===== src/rtl/sm_datapath.sv =====
// Datapath for the N-bit shift-add sequential multiplier: md/mr/rs registers plus a
// valid/ready product output stage. Optional illegal-control checking via SM_DP_ERRCHK_EN.
module sm_datapath #(
  parameter int N = 4
) (
  input  logic           clk,
  input  logic           rst,
  input  logic [N-1:0]   md_in,
  input  logic [N-1:0]   mr_in,
  input  logic           mdld,
  input  logic           mrld,
  input  logic           rsload,
  input  logic           rsclear,
  input  logic           rsshr,
  input  logic           done,
  input  logic           prod_rdy,
  output logic [N-1:0]   mr,
  output logic [2*N:0]   rs_q,
  output logic [2*N-1:0] prod,
  output logic           prod_vld,
  output logic           ovr,
  output logic           err
);

  typedef enum logic {
    EMPTY = 1'b0,
    FULL  = 1'b1
  } out_state_e;

  out_state_e     state_q, state_d;
  logic [N-1:0]   md_q, md_d;
  logic [N-1:0]   mr_q, mr_d;
  logic [2*N:0]   rs_d;
  logic [2*N-1:0] prod_q, prod_d;
  logic           ovr_q, ovr_d;
  logic [N:0]     sum_s;

  // Operand and running-sum next state; rsclear outranks rsload outranks rsshr.
  always_comb begin
    md_d  = md_q;
    mr_d  = mr_q;
    rs_d  = rs_q;
    sum_s = {1'b0, rs_q[2*N-1:N]} + {1'b0, md_q};
    if (mdld) begin
      md_d = md_in;
    end else begin
      md_d = md_q;
    end
    if (mrld) begin
      mr_d = mr_in;
    end else begin
      mr_d = mr_q;
    end
    if (rsclear) begin
      rs_d = '0;
    end else if (rsload) begin
      rs_d = {sum_s, rs_q[N-1:0]};
    end else if (rsshr) begin
      rs_d = {1'b0, rs_q[2*N:1]};
    end else begin
      rs_d = rs_q;
    end
  end

  // Output handshake: capture on done, drain on transfer, flag overwrite of an unaccepted product.
  always_comb begin
    state_d = state_q;
    prod_d  = prod_q;
    ovr_d   = ovr_q;
    case (state_q)
      EMPTY: begin
        if (done) begin
          state_d = FULL;
          prod_d  = rs_q[2*N-1:0];
        end else begin
          state_d = EMPTY;
        end
      end
      FULL: begin
        if (done) begin
          state_d = FULL;
          prod_d  = rs_q[2*N-1:0];
          if (!prod_rdy) begin
            ovr_d = 1'b1;
          end else begin
            ovr_d = ovr_q;
          end
        end else if (prod_rdy) begin
          state_d = EMPTY;
        end else begin
          state_d = FULL;
        end
      end
      default: begin
        state_d = EMPTY;
      end
    endcase
  end

  // State registers.
  always_ff @(posedge clk) begin
    if (rst) begin
      state_q <= EMPTY;
      md_q    <= '0;
      mr_q    <= '0;
      rs_q    <= '0;
      prod_q  <= '0;
      ovr_q   <= 1'b0;
    end else begin
      state_q <= state_d;
      md_q    <= md_d;
      mr_q    <= mr_d;
      rs_q    <= rs_d;
      prod_q  <= prod_d;
      ovr_q   <= ovr_d;
    end
  end

  assign mr       = mr_q;
  assign prod     = prod_q;
  assign prod_vld = (state_q == FULL);
  assign ovr      = ovr_q;

`ifdef SM_DP_ERRCHK_EN
  logic err_q;
  logic bad_s;

  assign bad_s = (rsclear & rsload) | (rsclear & rsshr) | (rsload & rsshr)
               | (done & (rsload | rsshr));

  // Sticky illegal-control flag.
  always_ff @(posedge clk) begin
    if (rst) begin
      err_q <= 1'b0;
    end else begin
      err_q <= err_q | bad_s;
    end
  end

  assign err = err_q;
`else
  assign err = 1'b0;
`endif

endmodule

===== config.mk =====
export PLATFORM = asap7
export DESIGN_NAME = sm_datapath
export DESIGN_NICKNAME = d
export VERILOG_FILES = /design/src/rtl/sm_datapath.sv
export SDC_FILE = /design/constraint.sdc
export NUM_CORES = 1
export LEC_CHECK = 0
export ABC_AREA = 1
export BUFFER_PORTS_ARGS = -buffer_cell BUFx2_ASAP7_75t_R
export CORE_ASPECT_RATIO = 0.8
export CORE_UTILIZATION = 54
export CORNER = BC
export CTS_BUF_LIST = BUFx8_ASAP7_75t_R
export DETAILED_ROUTE_END_ITERATION = 12
export GPL_TIMING_DRIVEN = 0
export PLACE_DENSITY = 0.82
export SLEW_MARGIN = 20
export SYNTH_ARGS = -nofsm -noshare
export SYNTH_HDL_FRONTEND = slang
export SYNTH_SLANG_ARGS = --single-unit

===== constraint.sdc =====
# times in ps, capacitances in fF
create_clock -name clk -period 192 [get_ports clk]
set_clock_uncertainty 20 [all_clocks]
set_input_delay 9.6 -clock clk [delete_from_list [all_inputs] [get_ports clk]]
set_output_delay 9.6 -clock clk [all_outputs]
set_load 5 [all_outputs]

After elaboration in Yosys (flattened, before gate mapping) --
Cells that the tools add are included.
Storage, ports and cells: bits in registers 27, word-level logic and storage cells 22
Cells by class: $add $sub $neg 1, mux-type cells 7, bitwise operators 3, reduce and logical (&&, ||, !) cells 4
Operators by type and width (count):
- 9-bit 2-to-1 mux | 2
- 8-bit 2-to-1 mux | 1
- 4-bit by 4-bit adder with 5-bit output | 1
- 1-bit 2-to-1 mux | 3
- 1-bit inverter | 3
- 3-bit AND reduction | 1
- 1-bit one-hot mux with 2 select lines | 1
- 2-bit AND reduction | 1
- 2-bit nonzero test | 1
- 2-bit OR reduction | 1

Longest topological paths before layout --
Gate-level depths: netlist of the first run.
depth in word-level cells 3, depth in mapped cells 7

Worst setup path after synthesis of the first run --
Ideal clock, no wire load.
path kind register -> register, start point register rs_q[5], end point register rs_q[5], library setup time 15.1 ps, arrival time 168.2 ps, data required time 156.9 ps, slack -11.3 ps, cell stages (with the launch flop) 6, path buffers 1, clock period less this slack 203.3 ps, path through DFFHQNx1 BUFx2 INVx1 FAx1 OAI22x1 OA21x2
Between the ends: cells in the longest elaborated chain, start to end 2
Ends and longest elaborated chain:
- from (decl) | RTL line 18 | output logic [2*N:0] rs_q,
- from (signal assigned) | RTL line 113 | rs_q <= rs_d;
- 4-bit by 4-bit adder with 5-bit output | RTL line 43 | sum_s = {1'b0, rs_q[2*N-1:N]} + {1'b0, md_q};
- 9-bit 2-to-1 mux | RTL line 56 | end else if (rsload) begin
Every way passes these cells. A chain may end at the register's enable or synchronous reset.

Final worst setup path of the first run --
start point register md_q[1], end point register rs_q[6]
Between the ends: cells in the longest elaborated chain, start to end 2
Ends and longest elaborated chain:
- from (decl) | RTL line 31 | logic [N-1:0] md_q, md_d;
- from (signal assigned) | RTL line 111 | md_q <= md_d;
- 4-bit by 4-bit adder with 5-bit output | RTL line 43
- 9-bit 2-to-1 mux | RTL line 56
Every way passes these cells.

==> results.cfg, run 1 <==
[global_route]
grt_pass1_wl_um = 689
grt-ovfl-total = 0
gr-usage-m4 = 0.0316
grtUsagem3 = 0.186
grt_util_all_layers = 0.0860
m2_usage = 0.160
top_usage_layer = M3
grt_pass1_vias = 1642
grt_max_degree = 17

[logic_synthesis]
synth_xor_area_frac = 0.00846
synthTopCellsByArea = DFFHQNx1 (42%), OA21x2 (15%), INVx1 (7.4%)
yosys.area.top_type = DFFHQNx1
yosysSeqAreaShare = 0.415
synth_area_per_cell_um2 = 0.124
yosysWarnings = 1
synth_fa_ha_area_frac = 0.0108
synth_simple_gate_area_frac = 0.138
synthArstFlopShare = 0
synth.net_count = 171
synth.distinct_cells = 26
syn_inst = 153
netlist.area_leader.share = 0.415
synth-compound-area-share = 0.306
synth_comb_area_leader = compound AO/OA/AOI/OAI gates
synth_ff_type = DFFHQNx1
synth_area_um2 = 19.0
yosysMostFrequentCell = INVx1
synth_seq_cells = 27
ys_top_cells_by_count = INVx1 (32), DFFHQNx1 (27), OA21x2 (27)

[placement]
io_buffers = 37
dp_hpwl_um = 278
place.gp.congestion = 0.499
place_ws_ps = -0.693

[worst_setup_path]
rrSetupSlack_ps = 4
start_kind = flip-flop
end_kind = flip-flop
r2r_cells = 6
crit_arrival_ps = 198
path_class = flip-flop to flip-flop
crit_required_ps = 201
r2r-start = md_q[1]$_SDFFE_PP0P_
cp_max_fo = 5
r2r_end = rs_q[6]$_SDFFE_PP0P_

[layout]
drive_gt1_frac = 0.588
antenna_cells = 0
nFillCells = 171
syn2layout_area_growth_pct = 40.4
finalNetCount = 257

[clocking]
cts_tree = done
clk_latency_ps = 35
cts_sinks = 27
numCtsBuffers = 3
clockRootBuffer = BUFx8
h-tree-depth = 1
clockBufferDepth = 2
clkTransAtPathRegs_ps = 15

[pwr]
power_density_mw_per_mm2 = 18200
ir_drop_mv = 7.62
leakage_uw = 0.0168

[routing]
drc = 0
drt-total-wl_um = 410
drtAntennaViolNets = 0
m2_length_um = 148
drt_iter0_markers = 28
m4_length_um = 32
dr.pass1.iters = 4
vias = 1641
dr_wl_m3_um = 202
viasPerCell = 5.95
wl_per_cell_um = 1.49

[sta]
slew_violations = 0
worstMarginPinSlew_ps = 50.1
post-route-min-period_ps = 188
hold_ws_ps = 1.49
slew_headroom = 0.843
hold_violations = 0
fin_crit_sh = 0.981
fin_ws_ps = 3.61
setup_tns_ps = 0
fmax_mhz = 5310
setup_viol = 0

[min_path]
hp-start = rsload
hold_path_end = rs_q[5]$_SDFFE_PP0P_
holdPathStages = 5
hp-class = input pin to flip-flop

[floorplan]
ios = 41
dieArea_um2 = 63.0
die_w_um = 8.63
coreArea_um2 = 33.8
num_rows = 19
start_util = 0.561
fp.dieH_um = 7.30

[flow_run]
max_cap_viol_count = 0

[status]
status = finished, final reports clean
## through the flow
| step | total power (uW) | instance area [um2] | std cells | util |
|---|---|---|---|---|
| 2_1_floorplan | 302 | 19.0 | 153 | - |
| 3_3_place_gp | 323 | 22.8 | 228 | 0.674 |
| 3_5_place_dp | 325 | 22.8 | 228 | 0.674 |
| 4_1_cts | 483 | 26.5 | 275 | 0.785 |
| 5_1_grt | 495 | 26.6 | 276 | 0.788 |
| 6_report | 485 | 26.6 | 276 | 0.788 |
## registers in the layout, indices dropped and copies added, names as in the netlist
register,cells
ovr,1
rs_q,9
prod,8
md_q,4
prod_vld,1
mr,4
## worst max-delay path by stage
| stage | from | endpoint | slack [ps] | cells past startpoint |
|---|---|---|---|---|
| 2_1_floorplan | rs_q[5]$_SDFFE_PP0P_ | rs_q[5]$_SDFFE_PP0P_ | 3 | 5 |
| 3_3_place_gp | md_q[1]$_SDFFE_PP0P_ | rs_q[5]$_SDFFE_PP0P_ | 2 | 4 |
| 3_5_place_dp | md_q[1]$_SDFFE_PP0P_ | rs_q[5]$_SDFFE_PP0P_ | -0.7 | 4 |
| 4_1_cts | md_q[1]$_SDFFE_PP0P_ | rs_q[5]$_SDFFE_PP0P_ | 4 | 4 |
| 5_1_grt | md_q[1]$_SDFFE_PP0P_ | rs_q[6]$_SDFFE_PP0P_ | -0.3 | 6 |
| 6_report | md_q[1]$_SDFFE_PP0P_ | rs_q[6]$_SDFFE_PP0P_ | 4 | 6 |
## layout by cell type, fill, tap and decap left out, drive strengths merged
cell type,synthesis,final
FA,1,1
AO32,1,1
TIELO,1,1
INV,35,36
OAI21,3,3
AOI22,2,2
NOR2,8,8
DFFHQN,27,27
AO22,1,1
OA211,9,9
XOR2,1,1
AND3,1,1
OR2,1,1
AO21,4,4
NAND2,15,15
OAI22,2,2
AOI21,4,4
BUF,7,91
AND2,3,3
OA21,27,27
## cells by family (layout without fill, tap and decap cells)
kind of cell | after synthesis | after routing
flops | 27 | 27
xor+xnor | 1 | 1
buf+inv | 42 | 127
simple gates | 28 | 28
fa+ha+maj | 1 | 1
other cells | 1 | 1
compound gates | 53 | 53
## power by group
part           total (uW)  switching [uW]  internal [uW]
combinational         109            55.2           53.4
clock                 147            72.5           74.6
sequential            230            6.77            223
total                 485             135            351
## final cells by class
| type | instances | area [um2] | area share |
|---|---|---|---|
| multi-input combinational | 83 | 8.79 | 0.330 |
| sequential | 27 | 7.87 | 0.296 |
| timing repair buffer | 81 | 5.92 | 0.222 |
| inverter | 35 | 1.68 | 0.0630 |
| tap | 38 | 1.11 | 0.0416 |
| buffer | 7 | 0.598 | 0.0225 |
| clock buffer | 3 | 0.525 | 0.0197 |
| clock inverter | 1 | 0.0875 | 0.00329 |
| tie | 1 | 0.0437 | 0.00164 |
## timing repair
item | CTS | global route
resized for setup | 0 | 0
endpoints found under the hold margin | 26 | 0
setup buffers | 0 | 1
endpoints found under the setup margin | 0 | 2
hold buffers | 43 | 0
## metal layers
metal,share of wire,vias up
M7,0,-
M6,0,0
M5,0.063,0
M4,0.078,27
M3,0.49,94
M2,0.36,868
M1,-,652
## worst max-delay path, cell delays in order, from the launching register on
cell,delay (ps)
DFFHQNx1,53
INVx1,22
FAx1,27
BUFx3,21
AOI21x1,8
OA21x2,17
BUFx2,12
Note: power is estimated with default switching activity, not from simulation.
==> inputs of run 2 (changes only) <==
==> constraint.sdc (replaced) <==
# times in ps, capacitances in fF
create_clock -name clk -period 192 [get_ports clk]
set_clock_uncertainty 20 [all_clocks]
set_input_delay 38.4 -clock clk [delete_from_list [all_inputs] [get_ports clk]]
set_output_delay 38.4 -clock clk [all_outputs]
set_load 5 [all_outputs]
==> results.cfg, run 2 (same netlist as run 1, synthesis figures left out) <==
[sta]
grt_setup_unrepaired = no
setup_viol = 0
hold_violations = 0
post-route-min-period_ps = 188
fmax_mhz = 5330
worstMarginPinSlew_ps = 53.7
hold_ws_ps = 7.56
fin_crit_sh = 0.977
slew_violations = 0
slew_headroom = 0.832

[pwr]
leakage_uw = 0.0150
power_density_mw_per_mm2 = 19500
ir_drop_mv = 7.68

[layout]
syn2layout_area_growth_pct = 26.5
largest_reg_flops = 9
top_register = rs_q
fin_util = 0.710
layout_common_cells = BUFx2 (49), INVx1 (31), OA21x2 (27), DFFHQNx1 (27), NAND2x1 (13)
final_area_um2 = 24.0
finalNetCount = 221
final_common_cell = BUFx2
drive_gt1_frac = 0.515
antenna_cells = 0
final-instance-count-excl-fill = 240
nFillCells = 196

[min_path]
hp-class = input pin to flip-flop
hp-start = md_in[3]

[placement]
postPlaceCellArea_um2 = 22.8
place.gp.congestion = 0.499
io_buffers = 37
dp_hpwl_um = 278
dp_cells = 228

[routing]
drt_iter0_markers = 23
wl_per_cell_um = 1.49
viasPerCell = 5.93
drtAntennaViolNets = 0
dr.pass1.iters = 2
dr_wl_m3_um = 168
m2_length_um = 129
m4_length_um = 28
drc = 0
vias = 1423
drt-total-wl_um = 358

[worst_setup_path]
start_kind = flip-flop
path_cells = INVx1 -> BUFx2
cp-startpoint = rs_q[7]$_SDFFE_PP0P_
crit_arrival_ps = 129
path_buf_inv = 2
max_stage_delay_ps = 51
crit_required_ps = 134
end_kind = output port
r2r-start = rs_q[4]$_SDFFE_PP0P_
cp_max_fo = 5
crit_slowest_cell = DFFHQNx1
cp_top_family = flip-flops
path_class = flip-flop to output port

[flow_run]
max_cap_viol_count = 0

[clocking]
numCtsBuffers = 3
clockRootBuffer = BUFx8
clk_latency_ps = 36
cts_setup_buffers = 0
h-tree-depth = 1
cts_tree = done
clockBufferDepth = 2
cts_sinks = 27
clkTransAtPathRegs_ps = 15

[floorplan]
fp.dieH_um = 7.30
num_rows = 19
start_util = 0.561
coreArea_um2 = 33.8
dieArea_um2 = 63.0
ios = 41
die_w_um = 8.63

[global_route]
grt-ovfl-total = 0
grt_util_all_layers = 0.0764
grt_pass1_vias = 1430
grt_pass1_wl_um = 603
grt_max_degree = 17

[status]
status = finished, final reports clean
## run 2: cell types whose count changed in the layout (fill, tap and decap cells not counted)
cell	before	now
BUFx2	85	49
## run 2: per-layer routing
layer | global-route usage | part of all wire | vias to the layer above
M6 | 0 | 0 | 0
M2 | 0.147 | 0.36 | 739
M7 | 0 | 0 | -
M3 | 0.153 | 0.47 | 77
M4 | 0.0290 | 0.078 | 27
M1 | - | - | 580
M5 | 0.0493 | 0.087 | 0
## run 2: path summary, 6_finish.rpt
check,end,cells past startpoint,slack [ps]
worst min-delay path,md_q[3]$_SDFFE_PP0P_,3,8
worst max register to register,rs_q[5]$_SDFFE_PP0P_,4,6
worst max-delay path,rs_q[7],2,4
worst min register to register,ovr$_SDFFE_PP0P_,2,26
## run 2: cell type report
cell class / count / area (um2) / share of cell area
tap: 38 / 1.11 / 0.0462
buffer: 7 / 0.612 / 0.0255
multi-input combinational: 83 / 8.79 / 0.366
tie: 1 / 0.0437 / 0.00182
inverter: 35 / 1.68 / 0.0699
clock buffer: 3 / 0.525 / 0.0219
clock inverter: 1 / 0.0875 / 0.00365
timing repair buffer: 45 / 3.28 / 0.137
sequential: 27 / 7.87 / 0.328
## run 2: what timing repair did
item | CTS | global route
hold endpoints to repair | 8 | 0
resized for setup | 0 | 1
hold buffers | 8 | 0
endpoints found under the setup margin | 0 | 1
## run 2: through the flow
stage,setup WS [ps],TNS [ps],total power [uW]
after floorplan,2.83,0,302
after global placement,1.51,0,323
after detailed placement,-0.693,-0.693,325
after CTS,2.51,0,468
after global routing,1.02,0,477
final,4.39,0,467
## run 2: where the power goes
| part | internal, uW | switching [uW] |
|---|---|---|
| registers | 223 | 6.64 |
| clock network | 74.6 | 71.2 |
| logic | 41.3 | 50.6 |
| total | 339 | 128 |
## run 2: worst register-to-register path, stage delays in order (launching register included)
cell and delay, ps:
DFFHQNx1 52, NOR2x1 22, FAx1 52, OAI22x1 15, OA21x2 18
